## src/rtl/mul_seq_arbiter.sv

```systemverilog
// Two-requester round-robin front end for a sequential shift-add multiplier.
// Accepts one request at a time in IDLE, steps the multiplier ITER times,
// captures the product and holds it on a valid/ready response port.
module mul_seq_arbiter #(
   parameter int unsigned ITER      = 32,
   parameter logic [5:0]  SIG_MULTU = 6'b011001,
   parameter logic [5:0]  SIG_OUT   = 6'b111111,
   parameter logic [5:0]  SIG_IDLE  = 6'b000000
) (
   input  logic        clk,
   input  logic        reset,
   input  logic        req0,
   input  logic        req1,
   input  logic [31:0] a0,
   input  logic [31:0] b0,
   input  logic [31:0] a1,
   input  logic [31:0] b1,
   output logic        ack0,
   output logic        ack1,
   output logic        mul_rst,
   output logic [5:0]  mul_signal,
   output logic [31:0] mul_a,
   output logic [31:0] mul_b,
   input  logic [63:0] mul_product,
   output logic        rsp_valid,
   output logic        rsp_id,
   output logic [63:0] rsp_data,
   input  logic        rsp_ready,
   output logic        busy
);

   localparam int unsigned CNT_W = 6;
   localparam logic [CNT_W-1:0] CNT_LAST = CNT_W'(ITER - 1);

   typedef enum logic [2:0] {
      S_IDLE,
      S_LOAD,
      S_RUN,
      S_CAPTURE,
      S_RESP
   } state_t;

   state_t           state;
   state_t           state_nxt;
   logic [CNT_W-1:0] cnt;
   logic             prio;
   logic             grant;
   logic             any_req;

   // Round-robin pick: a lone requester wins, a tie goes to the priority holder.
   always_comb begin
      any_req = req0 | req1;
      grant   = (req0 && req1) ? prio : req1;
   end

   // State, step counter, arbitration pointer, operand and result registers.
   always_ff @(posedge clk) begin
      if (reset) begin
         state    <= S_IDLE;
         cnt      <= '0;
         prio     <= 1'b0;
         mul_a    <= '0;
         mul_b    <= '0;
         rsp_id   <= 1'b0;
         rsp_data <= '0;
      end else begin
         state <= state_nxt;
         if (state == S_IDLE && any_req) begin
            rsp_id <= grant;
            mul_a  <= grant ? a1 : a0;
            mul_b  <= grant ? b1 : b0;
            prio   <= ~grant;
         end
         if (state == S_LOAD) begin
            cnt <= '0;
         end else if (state == S_RUN) begin
            cnt <= cnt + CNT_W'(1);
         end
         if (state == S_CAPTURE) begin
            rsp_data <= mul_product;
         end
      end
   end

   // Next-state and state-decoded outputs; reset forces the idle output set.
   always_comb begin
      state_nxt  = state;
      ack0       = 1'b0;
      ack1       = 1'b0;
      mul_rst    = 1'b0;
      mul_signal = SIG_IDLE;
      rsp_valid  = 1'b0;
      busy       = 1'b0;
      if (reset) begin
         mul_rst = 1'b1;
      end else begin
         case (state)
            S_IDLE: begin
               mul_rst = 1'b1;
               if (any_req) state_nxt = S_LOAD;
            end
            S_LOAD: begin
               busy      = 1'b1;
               mul_rst   = 1'b1;
               ack0      = ~rsp_id;
               ack1      = rsp_id;
               state_nxt = S_RUN;
            end
            S_RUN: begin
               busy       = 1'b1;
               mul_signal = SIG_MULTU;
               if (cnt == CNT_LAST) state_nxt = S_CAPTURE;
            end
            S_CAPTURE: begin
               busy      = 1'b1;
               state_nxt = S_RESP;
            end
            S_RESP: begin
               busy      = 1'b1;
               rsp_valid = 1'b1;
               if (rsp_ready) begin
                  mul_signal = SIG_OUT;
                  state_nxt  = S_IDLE;
               end
            end
            default: state_nxt = S_IDLE;
         endcase
      end
   end

endmodule

```

## config.mk

```make
export PLATFORM = asap7
export DESIGN_NAME = mul_seq_arbiter
export DESIGN_NICKNAME = d
export VERILOG_FILES = /design/src/rtl/mul_seq_arbiter.sv
export SDC_FILE = /design/constraint.sdc
export NUM_CORES = 1
export LEC_CHECK = 0
export ABC_AREA = 1
export BUFFER_PORTS_ARGS = -buffer_cell BUFx2_ASAP7_75t_R
export CAP_MARGIN = 10
export CORE_ASPECT_RATIO = 1.5
export CORE_UTILIZATION = 46
export CORNER = BC
export CTS_CLUSTER_DIAMETER = 8
export DETAILED_ROUTE_END_ITERATION = 12
export GPL_TIMING_DRIVEN = 0
export PLACE_DENSITY = 0.79
export SLEW_MARGIN = 20
export SYNTH_ARGS = -nofsm -noshare
export SYNTH_HDL_FRONTEND = slang
export SYNTH_SLANG_ARGS = --single-unit
```

## constraint.sdc

```tcl
# times in ps, capacitances in fF
create_clock -name clk -period 175 [get_ports clk]
set_input_delay 35 -clock clk [delete_from_list [all_inputs] [get_ports clk]]
set_output_delay 35 -clock clk [all_outputs]
set_load 10 [all_outputs]
```

==> run summary, run 1 <==
outcome: finished, violations left
failing checks: setup timing
Worst path max stage delay: 37 ps
Comb power frac: 0.451
FILL cells: 921
crit path cell chain: BUFx6f, NAND2x2, NOR2x2, AND3x4, AO21x2, BUFx6f, BUFx12f
crit path launch type: flop
routability congestion estimate: 0.581
htree depth: 4
core area: 231 um2
CTS tree: built
post-route antenna net violation count: 0
worst-case clock buffer depth: 2
drt total wl: 3.59 mm
Hold Crit Class: in -> reg
Clk pwr share: 0.263
Clk Latency, worst-skew pair: 62 ps
synthesized area per cell: 0.125 um2
cell mode on critical path: BUFx6f
die height: 20.7 um
PortBufs: 335
period utilization: 1.41
count of final hold-check violations: 0
NumNets Final: 1737
sequential element share of the synthesized area: 0.377
Max Freq: 4.04 GHz
DRC: 0
Slew headroom: 0.825
M3 WL post-DR: 1.89 mm
Antenna diodes: 0
vias per inst: 6.22
worst vdd ir: 10.3 mV
Yosys cell types: 21
Mapped Nets: 1057
largest net degree at the start of global routing: 17
DRT Pass-1 Iters: 3
std cell rows: 69
post-synthesis cell area: 107 um2
drt initial violations: 118
Required @ worst endpoint: 140 ps
routed length per instance: 2.12 um
Final setup viols: 78
CTS Root Cell: BUFx4
DP HPWL: 2.15 mm
crit path time final: 247 ps
M4 WL: 420 um
setup TNS: -1625 ps
RSZ-0062 raised after global routing: yes
DIE WIDTH: 14.5 um
Crit Path Category: reg -> out
worst path arrival time: 212 ps
GRT Util Overall: 0.133
die footprint: 300 um2
Tightest Pin Transition: 56.0 ps
crit path max fanout: 3
Yosys warning total: 1
most frequent cells in the layout: BUFx2 (493), BUFx3 (162), DFFHQNx1 (138)
Pwr Density: 29900 mW/mm2
Post-Syn Instances: 860
most common cell after layout, fill and taps aside: BUFx2
vias in the first global route: 10.1k
Via Count: 10.5k
M2 WL: 1.11 mm
Initial Utilization: 0.464
Crit-path slowest cell: DFFHQNx1
GRT overflow: 0
num ports: 337
PnR worst setup slack: -72.3 ps
Yosys reg bits: 139
CTS Sinks: 139
leak pwr: 120 nW
Setup Skew: 3.65 ps
Finished Layout Cells: 1691
CTS buffer count: 17
Setup crit end kind: primary output
clock-pin slew on the worst setup and hold paths: 12 ps
Net Sw Frac: 0.361
internal power: 3.35 mW
P&R area growth vs syn: 63.3%
Sequential Power Share: 0.286
# placed instances: 1333
total power draw: 5.24 mW
first-pass GRT wire length: 5.08 mm
switching power of the nets: 1.89 mW
WHS: 3.19 ps
Max Cap Viol: 0
share of layout cells above drive strength 1: 0.560
number of max-slew violations in the final report: 0
cell families (layout without fill, tap and decap cells):
family	Yosys count	after routing	share of synthesized area
AND/OR/NAND/NOR	238	238	0.203
AO/OA/AOI/OAI	268	268	0.290
buffers and inverters	215	908	0.130
flip-flops	139	139	0.377
layout make-up:
| class | instances | area (um2) | area share |
|---|---|---|---|
| Buffer | 71 | 8.86 | 0.0506 |
| Clock buffer | 31 | 5.69 | 0.0324 |
| Clock inverter | 1 | 0.102 | 0.000582 |
| Tap cell | 138 | 4.02 | 0.0230 |
| Multi-Input combinational cell | 506 | 53.7 | 0.306 |
| Timing Repair Buffer | 661 | 55.9 | 0.319 |
| Sequential cell | 139 | 40.5 | 0.231 |
| Inverter | 144 | 6.52 | 0.0372 |
flip-flops by register name, summed over array words and instances (netlist names):
register and flops:
mul_b 32, prio 1, rsp_data 64, rsp_id 1, state 3, mul_a 32, cnt 6
power by group through the flow:
stage          Sequential [mW]  Clock, mW  Combinational, mW
2_1_floorplan             1.53          0               1.45
3_3_place_gp              1.54          0               1.79
3_5_place_dp              1.54          0               1.80
4_1_cts                   1.50       1.38               2.17
5_1_grt                   1.50       1.42               2.43
6_report                  1.50       1.38               2.36
through the flow:
| step | setup WS [ps] | utilization | area, um2 |
|---|---|---|---|
| 2_1_floorplan | -29.7 | - | 108 |
| 3_3_place_gp | -44.2 | 0.589 | 136 |
| 3_5_place_dp | -44.2 | 0.589 | 136 |
| 4_1_cts | -76.8 | 0.723 | 167 |
| 5_1_grt | -79.6 | 0.758 | 175 |
| 6_report | -72.3 | 0.758 | 175 |
what timing repair did:
item	CTS	global route
endpoints found under the hold margin	125	4
endpoints found under the setup margin	171	254
setup buffers	10	49
cloned	11	1
hold buffers	250	5
resized for setup	164	127
pin swaps	3	7
worst max-delay path, delay by kind of cell, from the launching register on:
family / cells / cell delay (ps)
AO/OA/AOI/OAI: 1 / 23
AND/OR/NAND/NOR: 3 / 41
flip-flops: 1 / 37
buffers and inverters: 3 / 44
synth_stat cells:
| cell type | instances | area share |
|---|---|---|
| NAND2x2 | 11 | 0.015 |
| INVx3 | 1 | 0.00068 |
| BUFx6f | 2 | 0.0027 |
| OA21x2 | 3 | 0.0029 |
| INVx1 | 142 | 0.058 |
| DFFHQNx1 | 139 | 0.38 |
| NOR3x1 | 2 | 0.0030 |
| AND3x1 | 73 | 0.059 |
| AND2x2 | 67 | 0.055 |
| NOR2x1 | 11 | 0.0090 |
| OR2x2 | 1 | 0.00081 |
| INVx2 | 1 | 0.00054 |
| AO21x1 | 3 | 0.0024 |
| NAND2x1 | 70 | 0.057 |
| OAI21x1 | 130 | 0.14 |
| BUFx12f | 11 | 0.027 |
| AOI21x1 | 132 | 0.14 |
| BUFx4 | 2 | 0.0019 |
| BUFx3 | 7 | 0.0057 |
| NAND3x1 | 3 | 0.0045 |
| BUFx2 | 49 | 0.033 |
final timing paths:
kind,startpoint,endpoint,slack [ps],depth (start not counted)
hold / removal,a1[15],mul_a[15],3,4
hold reg to reg,rsp_data[24],rsp_data[24],36,1
setup reg to reg,state[0],mul_a[24],-20,10
setup / recovery,state[1],mul_signal[3],-72,7
layer usage:
metal | global-route usage | part of all wire | vias to the layer above
M2 | 0.254 | 0.31 | 5428
M5 | 0.0446 | 0.047 | 2
M4 | 0.0472 | 0.12 | 184
M1 | - | - | 4082
M6 | 0 | 0.00028 | 0
M3 | 0.296 | 0.53 | 821
M7 | 0 | 0 | -
(Power assumes the default switching activity.)
==> run 2, diff against run 1 <==
- BUFFER_PORTS_ARGS: -buffer_cell BUFx2_ASAP7_75t_R -> not set
- CORE_UTILIZATION: 46 -> 57
- DONT_BUFFER_PORTS: not set -> 1
- PLACE_DENSITY: 0.79 -> 0.78
==> run summary, run 2 (synthesized netlist as in run 1, its figures left out) <==
leak pwr: 107 nW
Tightest Pin Transition: 79.2 ps
M4 WL: 502 um
PnR worst setup slack: -85.2 ps
placed instance area: 111 um2
Layout Utilization: 0.862
reg-to-reg endpoint: mul_a[6]
outcome: finished, violations left
failing checks: setup timing
P&R area growth vs syn: 47.8%
Hold Crit Class: in -> reg
Slew headroom: 0.752
share of layout cells above drive strength 1: 0.553
routed length per instance: 2.62 um
crit path launch type: flop
drt initial violations: 147
Setup Skew: 2.93 ps
Setup crit end kind: primary output
die height: 18.8 um
max FFs per register: 64
Antenna diodes: 0
routability congestion estimate: 0.579
crit path cell chain: NAND2x2, NOR2x2, AND3x4, AO21x2, BUFx6f
vias in the first global route: 8770
crit path max fanout: 4
most common cell after layout, fill and taps aside: BUFx2
most frequent cells in the layout: BUFx2 (451), DFFHQNx1 (138), AOI21x1 (132)
Reg2Reg Setup Slack: -28 ps
biggest regs: rsp_data x64, mul_a x32, mul_b x32
M3 WL post-DR: 2.04 mm
GRT Util Overall: 0.149
Seq. cell area: 40.5 um2
M2 WL: 1.07 mm
Crit path depth: 5
register with the most flip-flops: rsp_data
Pwr Density: 31200 mW/mm2
largest net degree at the start of global routing: 17
drt total wl: 3.85 mm
CTS buffer count: 17
GRT overflow: 0
PortBufs: 0
end of the critical path: mul_signal[3]
clock-pin slew on the worst setup and hold paths: 13 ps
RSZ-0062 raised after global routing: yes
Initial Utilization: 0.583
Required @ worst endpoint: 140 ps
crit path time final: 260 ps
DRC: 0
CTS Root Cell: BUFx4
Crit-path slowest cell: DFFHQNx2
FILL cells: 571
Clk Latency, worst-skew pair: 61 ps
first-pass GRT wire length: 4.73 mm
number of max-slew violations in the final report: 0
Max Freq: 3.84 GHz
DIE WIDTH: 13.2 um
WHS: 1.80 ps
die footprint: 248 um2
period utilization: 1.49
count of final hold-check violations: 0
vias per inst: 7.02
htree depth: 4
core area: 184 um2
CTS Sinks: 139
Via Count: 10.3k
worst path arrival time: 225 ps
CTS tree: built
DP HPWL: 2.01 mm
NumNets Final: 1531
post-route antenna net violation count: 0
worst vdd ir: 27.9 mV
Crit Path Category: reg -> out
CP top delay family: simple AND/OR/NAND/NOR gates
num ports: 337
Final setup viols: 118
WP buf/inv: 1
worst-case clock buffer depth: 2
multi-input logic area: 53.6 um2
DRT Pass-1 Iters: 4
worst r2r path cells: 10
CP startpoint: state[0]
final instance area: 159 um2
std cell rows: 61
Worst path max stage delay: 48 ps
reg2reg start: state[0]
Max Cap Viol: 0
run 2: metal layers:
layer / up-vias / share of wire / GRT usage
M7: - / 0 / 0
M6: 0 / 0 / 0
M5: 0 / 0.060 / 0.0513
M4: 239 / 0.13 / 0.0747
M3: 1096 / 0.53 / 0.327
M2: 5301 / 0.28 / 0.270
M1: 3670 / - / -
run 2: cell type report:
class                   count  share of cell area
inverters                 144              0.0487
clock inverters            11              0.0113
multi-input cells         506               0.337
flip-flops and latches    139               0.255
well taps                 122              0.0224
repair buffers            458               0.238
plain buffers              68              0.0589
clock buffers              21              0.0282
run 2: worst reg2reg max path, stage by stage (launching register included):
cell,delay [ps]
DFFHQNx2,47
BUFx3,19
NAND2x2,10
INVx2,9
AND3x1,20
BUFx6f,17
BUFx6f,15
BUFx12f,15
BUFx12f,19
OAI21x1,12
AOI21x1,10
run 2: worst min path at each step:
stage	from	end	slack, ps	cells after the start
6_report	b1[5]	mul_b[5]	2	4
5_1_grt	a0[18]	mul_a[18]	-0.3	4
4_1_cts	mul_product[37]	rsp_data[37]	-14	3
3_5_place_dp	rsp_data[35]	rsp_data[35]	36	1
3_3_place_gp	rsp_data[37]	rsp_data[37]	36	1
2_1_floorplan	rsp_data[0]	rsp_data[0]	35	1
run 2: report_power, final:
group	switching (mW)	total, mW	internal, mW
Combinational	1.29	2.08	0.789
Clock	0.582	1.35	0.769
Sequential	0.0930	1.52	1.43
Total	1.97	4.96	2.99
run 2: repair_timing:
item	CTS	global route
cloned	12	1
setup buffers	24	9
pin swaps	41	14
resized for setup	157	63
hold endpoints to repair	130	91
hold buffers	211	207
endpoints found under the setup margin	155	188
run 2: per-stage QoR:
stage | setup WS (ps) | TNS [ps] | power [mW] | std cells
after global placement | -38.8 | -531 | 3.07 | 982
after global routing | -93.1 | -3363 | 5.04 | 1469
after CTS | -85.0 | -3611 | 4.73 | 1261
after floorplan | -29.7 | -84.1 | 2.98 | 860
after detailed placement | -39.4 | -640 | 3.09 | 982
final | -85.2 | -2673 | 4.96 | 1469
==> run 3, diff against run 2 <==
- PLACE_DENSITY: 0.78 -> not set
- PLACE_DENSITY_LB_ADDON: not set -> 0.05
==> run summary, run 3 (synthesized netlist as in run 1, its figures left out) <==
Initial Utilization: 0.583
Antenna diodes: 0
GRT Util Overall: 0.139
htree depth: 4
drt total wl: 3.90 mm
DP HPWL: 1.99 mm
PnR worst setup slack: -85.4 ps
Slew headroom: 0.741
crit path time final: 260 ps
most common cell after layout, fill and taps aside: BUFx2
biggest regs: rsp_data x64, mul_a x32, mul_b x32
clock-pin slew on the worst setup and hold paths: 13 ps
M4 Use GR: 0.0695
count of final hold-check violations: 0
Max Freq: 3.84 GHz
M2 WL: 1.10 mm
M4 WL: 518 um
PortBufs: 0
total power draw: 5.17 mW
Clk Latency, worst-skew pair: 61 ps
core area: 184 um2
Setup crit end kind: primary output
crit path max fanout: 4
DRT Pass-1 Iters: 5
vias in the first global route: 8609
routed length per instance: 2.58 um
first-pass GRT wire length: 4.41 mm
Required @ worst endpoint: 140 ps
routing usage on M2: 0.248
RSZ-0062 raised after global routing: yes
GRT overflow: 0
vias per inst: 6.95
NumNets Final: 1578
DRC: 0
crit path launch type: flop
worst-case clock buffer depth: 2
share of layout cells above drive strength 1: 0.617
FILL cells: 520
P&R area growth vs syn: 55.8%
drt initial violations: 183
Layout Utilization: 0.909
M3 Usage GRT: 0.299
worst vdd ir: 19.5 mV
post-route antenna net violation count: 0
CTS Root Cell: BUFx4
max FFs per register: 64
M3 WL post-DR: 2.07 mm
DP Worst Slack: -39.0 ps
outcome: finished, violations left
largest net degree at the start of global routing: 17
routability congestion estimate: 0.559
Final setup viols: 142
placed instance area: 111 um2
period utilization: 1.49
DIE WIDTH: 13.2 um
die height: 18.8 um
Finished Layout Cells: 1516
worst path arrival time: 225 ps
Crit Path Category: reg -> out
Setup Skew: 3.16 ps
CTS Sinks: 139
gr busiest metal: M3
leak pwr: 114 nW
failing checks: setup timing
CTS tree: built
Pwr Density: 30900 mW/mm2
CTS buffer count: 17
Tightest Pin Transition: 82.9 ps
number of max-slew violations in the final report: 0
std cell rows: 61
Via Count: 10.5k
final instance area: 167 um2
Hold Crit Class: in -> reg
Max Cap Viol: 0
# placed instances: 982
die footprint: 248 um2
register with the most flip-flops: rsp_data
most frequent cells in the layout: BUFx2 (482), DFFHQNx1 (138), AOI21x1 (132)
num ports: 337
[run 3: per-layer routing]
layer  vias up  part of all wire
M7           -                 0
M6           0                 0
M5           0             0.057
M4         223              0.13
M3        1076              0.53
M2        5468              0.28
M1        3764                 -
[run 3: final cells by class]
type                            count  area (um2)  area share
Tap cell                          122        3.56      0.0213
Buffer                             70        10.1      0.0602
Sequential cell                   139        40.5       0.242
Clock inverter                     12        2.06      0.0123
Inverter                          144        8.19      0.0490
Clock buffer                       20        4.16      0.0248
Multi-Input combinational cell    506        56.2       0.336
Timing Repair Buffer              503        42.5       0.254
[run 3: path summary, 6_finish.rpt]
check | slack, ps | to | cells past startpoint | from
worst min register to register | 39 | rsp_data[47] | 1 | rsp_data[47]
worst max-delay path | -85 | mul_signal[3] | 5 | state[0]
worst min-delay path | 3 | mul_a[25] | 4 | a1[25]
worst max register to register | -37 | mul_b[20] | 12 | state[0]
[run 3: worst max-delay path, stage by stage (launching register included)]
cell and delay [ps]:
DFFHQNx2 50, NAND2x2 15, NOR2x2 9, AND3x4 25
AO21x2 37, BUFx6f 24
[run 3: per-stage QoR]
| step | setup TNS [ps] | hold slack (ps) |
|---|---|---|
| after detailed placement | -588 | 36.2 |
| after global placement | -541 | 35.8 |
| after CTS | -2246 | -14.0 |
| final | -3073 | 2.66 |
| after global routing | -4017 | 0.909 |
| after floorplan | -84.1 | 35.1 |
[run 3: what timing repair did]
| item | in CTS | in global routing |
|---|---|---|
| endpoints found under the setup margin | 156 | 189 |
| gates cloned | 13 | 9 |
| hold buffers | 210 | 241 |
| setup buffers | 20 | 16 |
| gates resized for setup | 155 | 178 |
| pin swaps | 56 | 70 |
| endpoints found under the hold margin | 130 | 91 |
[run 3: where the power goes]
part / internal, mW / switching [mW] / leakage [nW]
Combinational: 0.956 / 1.39 / 86.6
Clock: 0.720 / 0.573 / 4.94
Sequential: 1.43 / 0.100 / 22.8
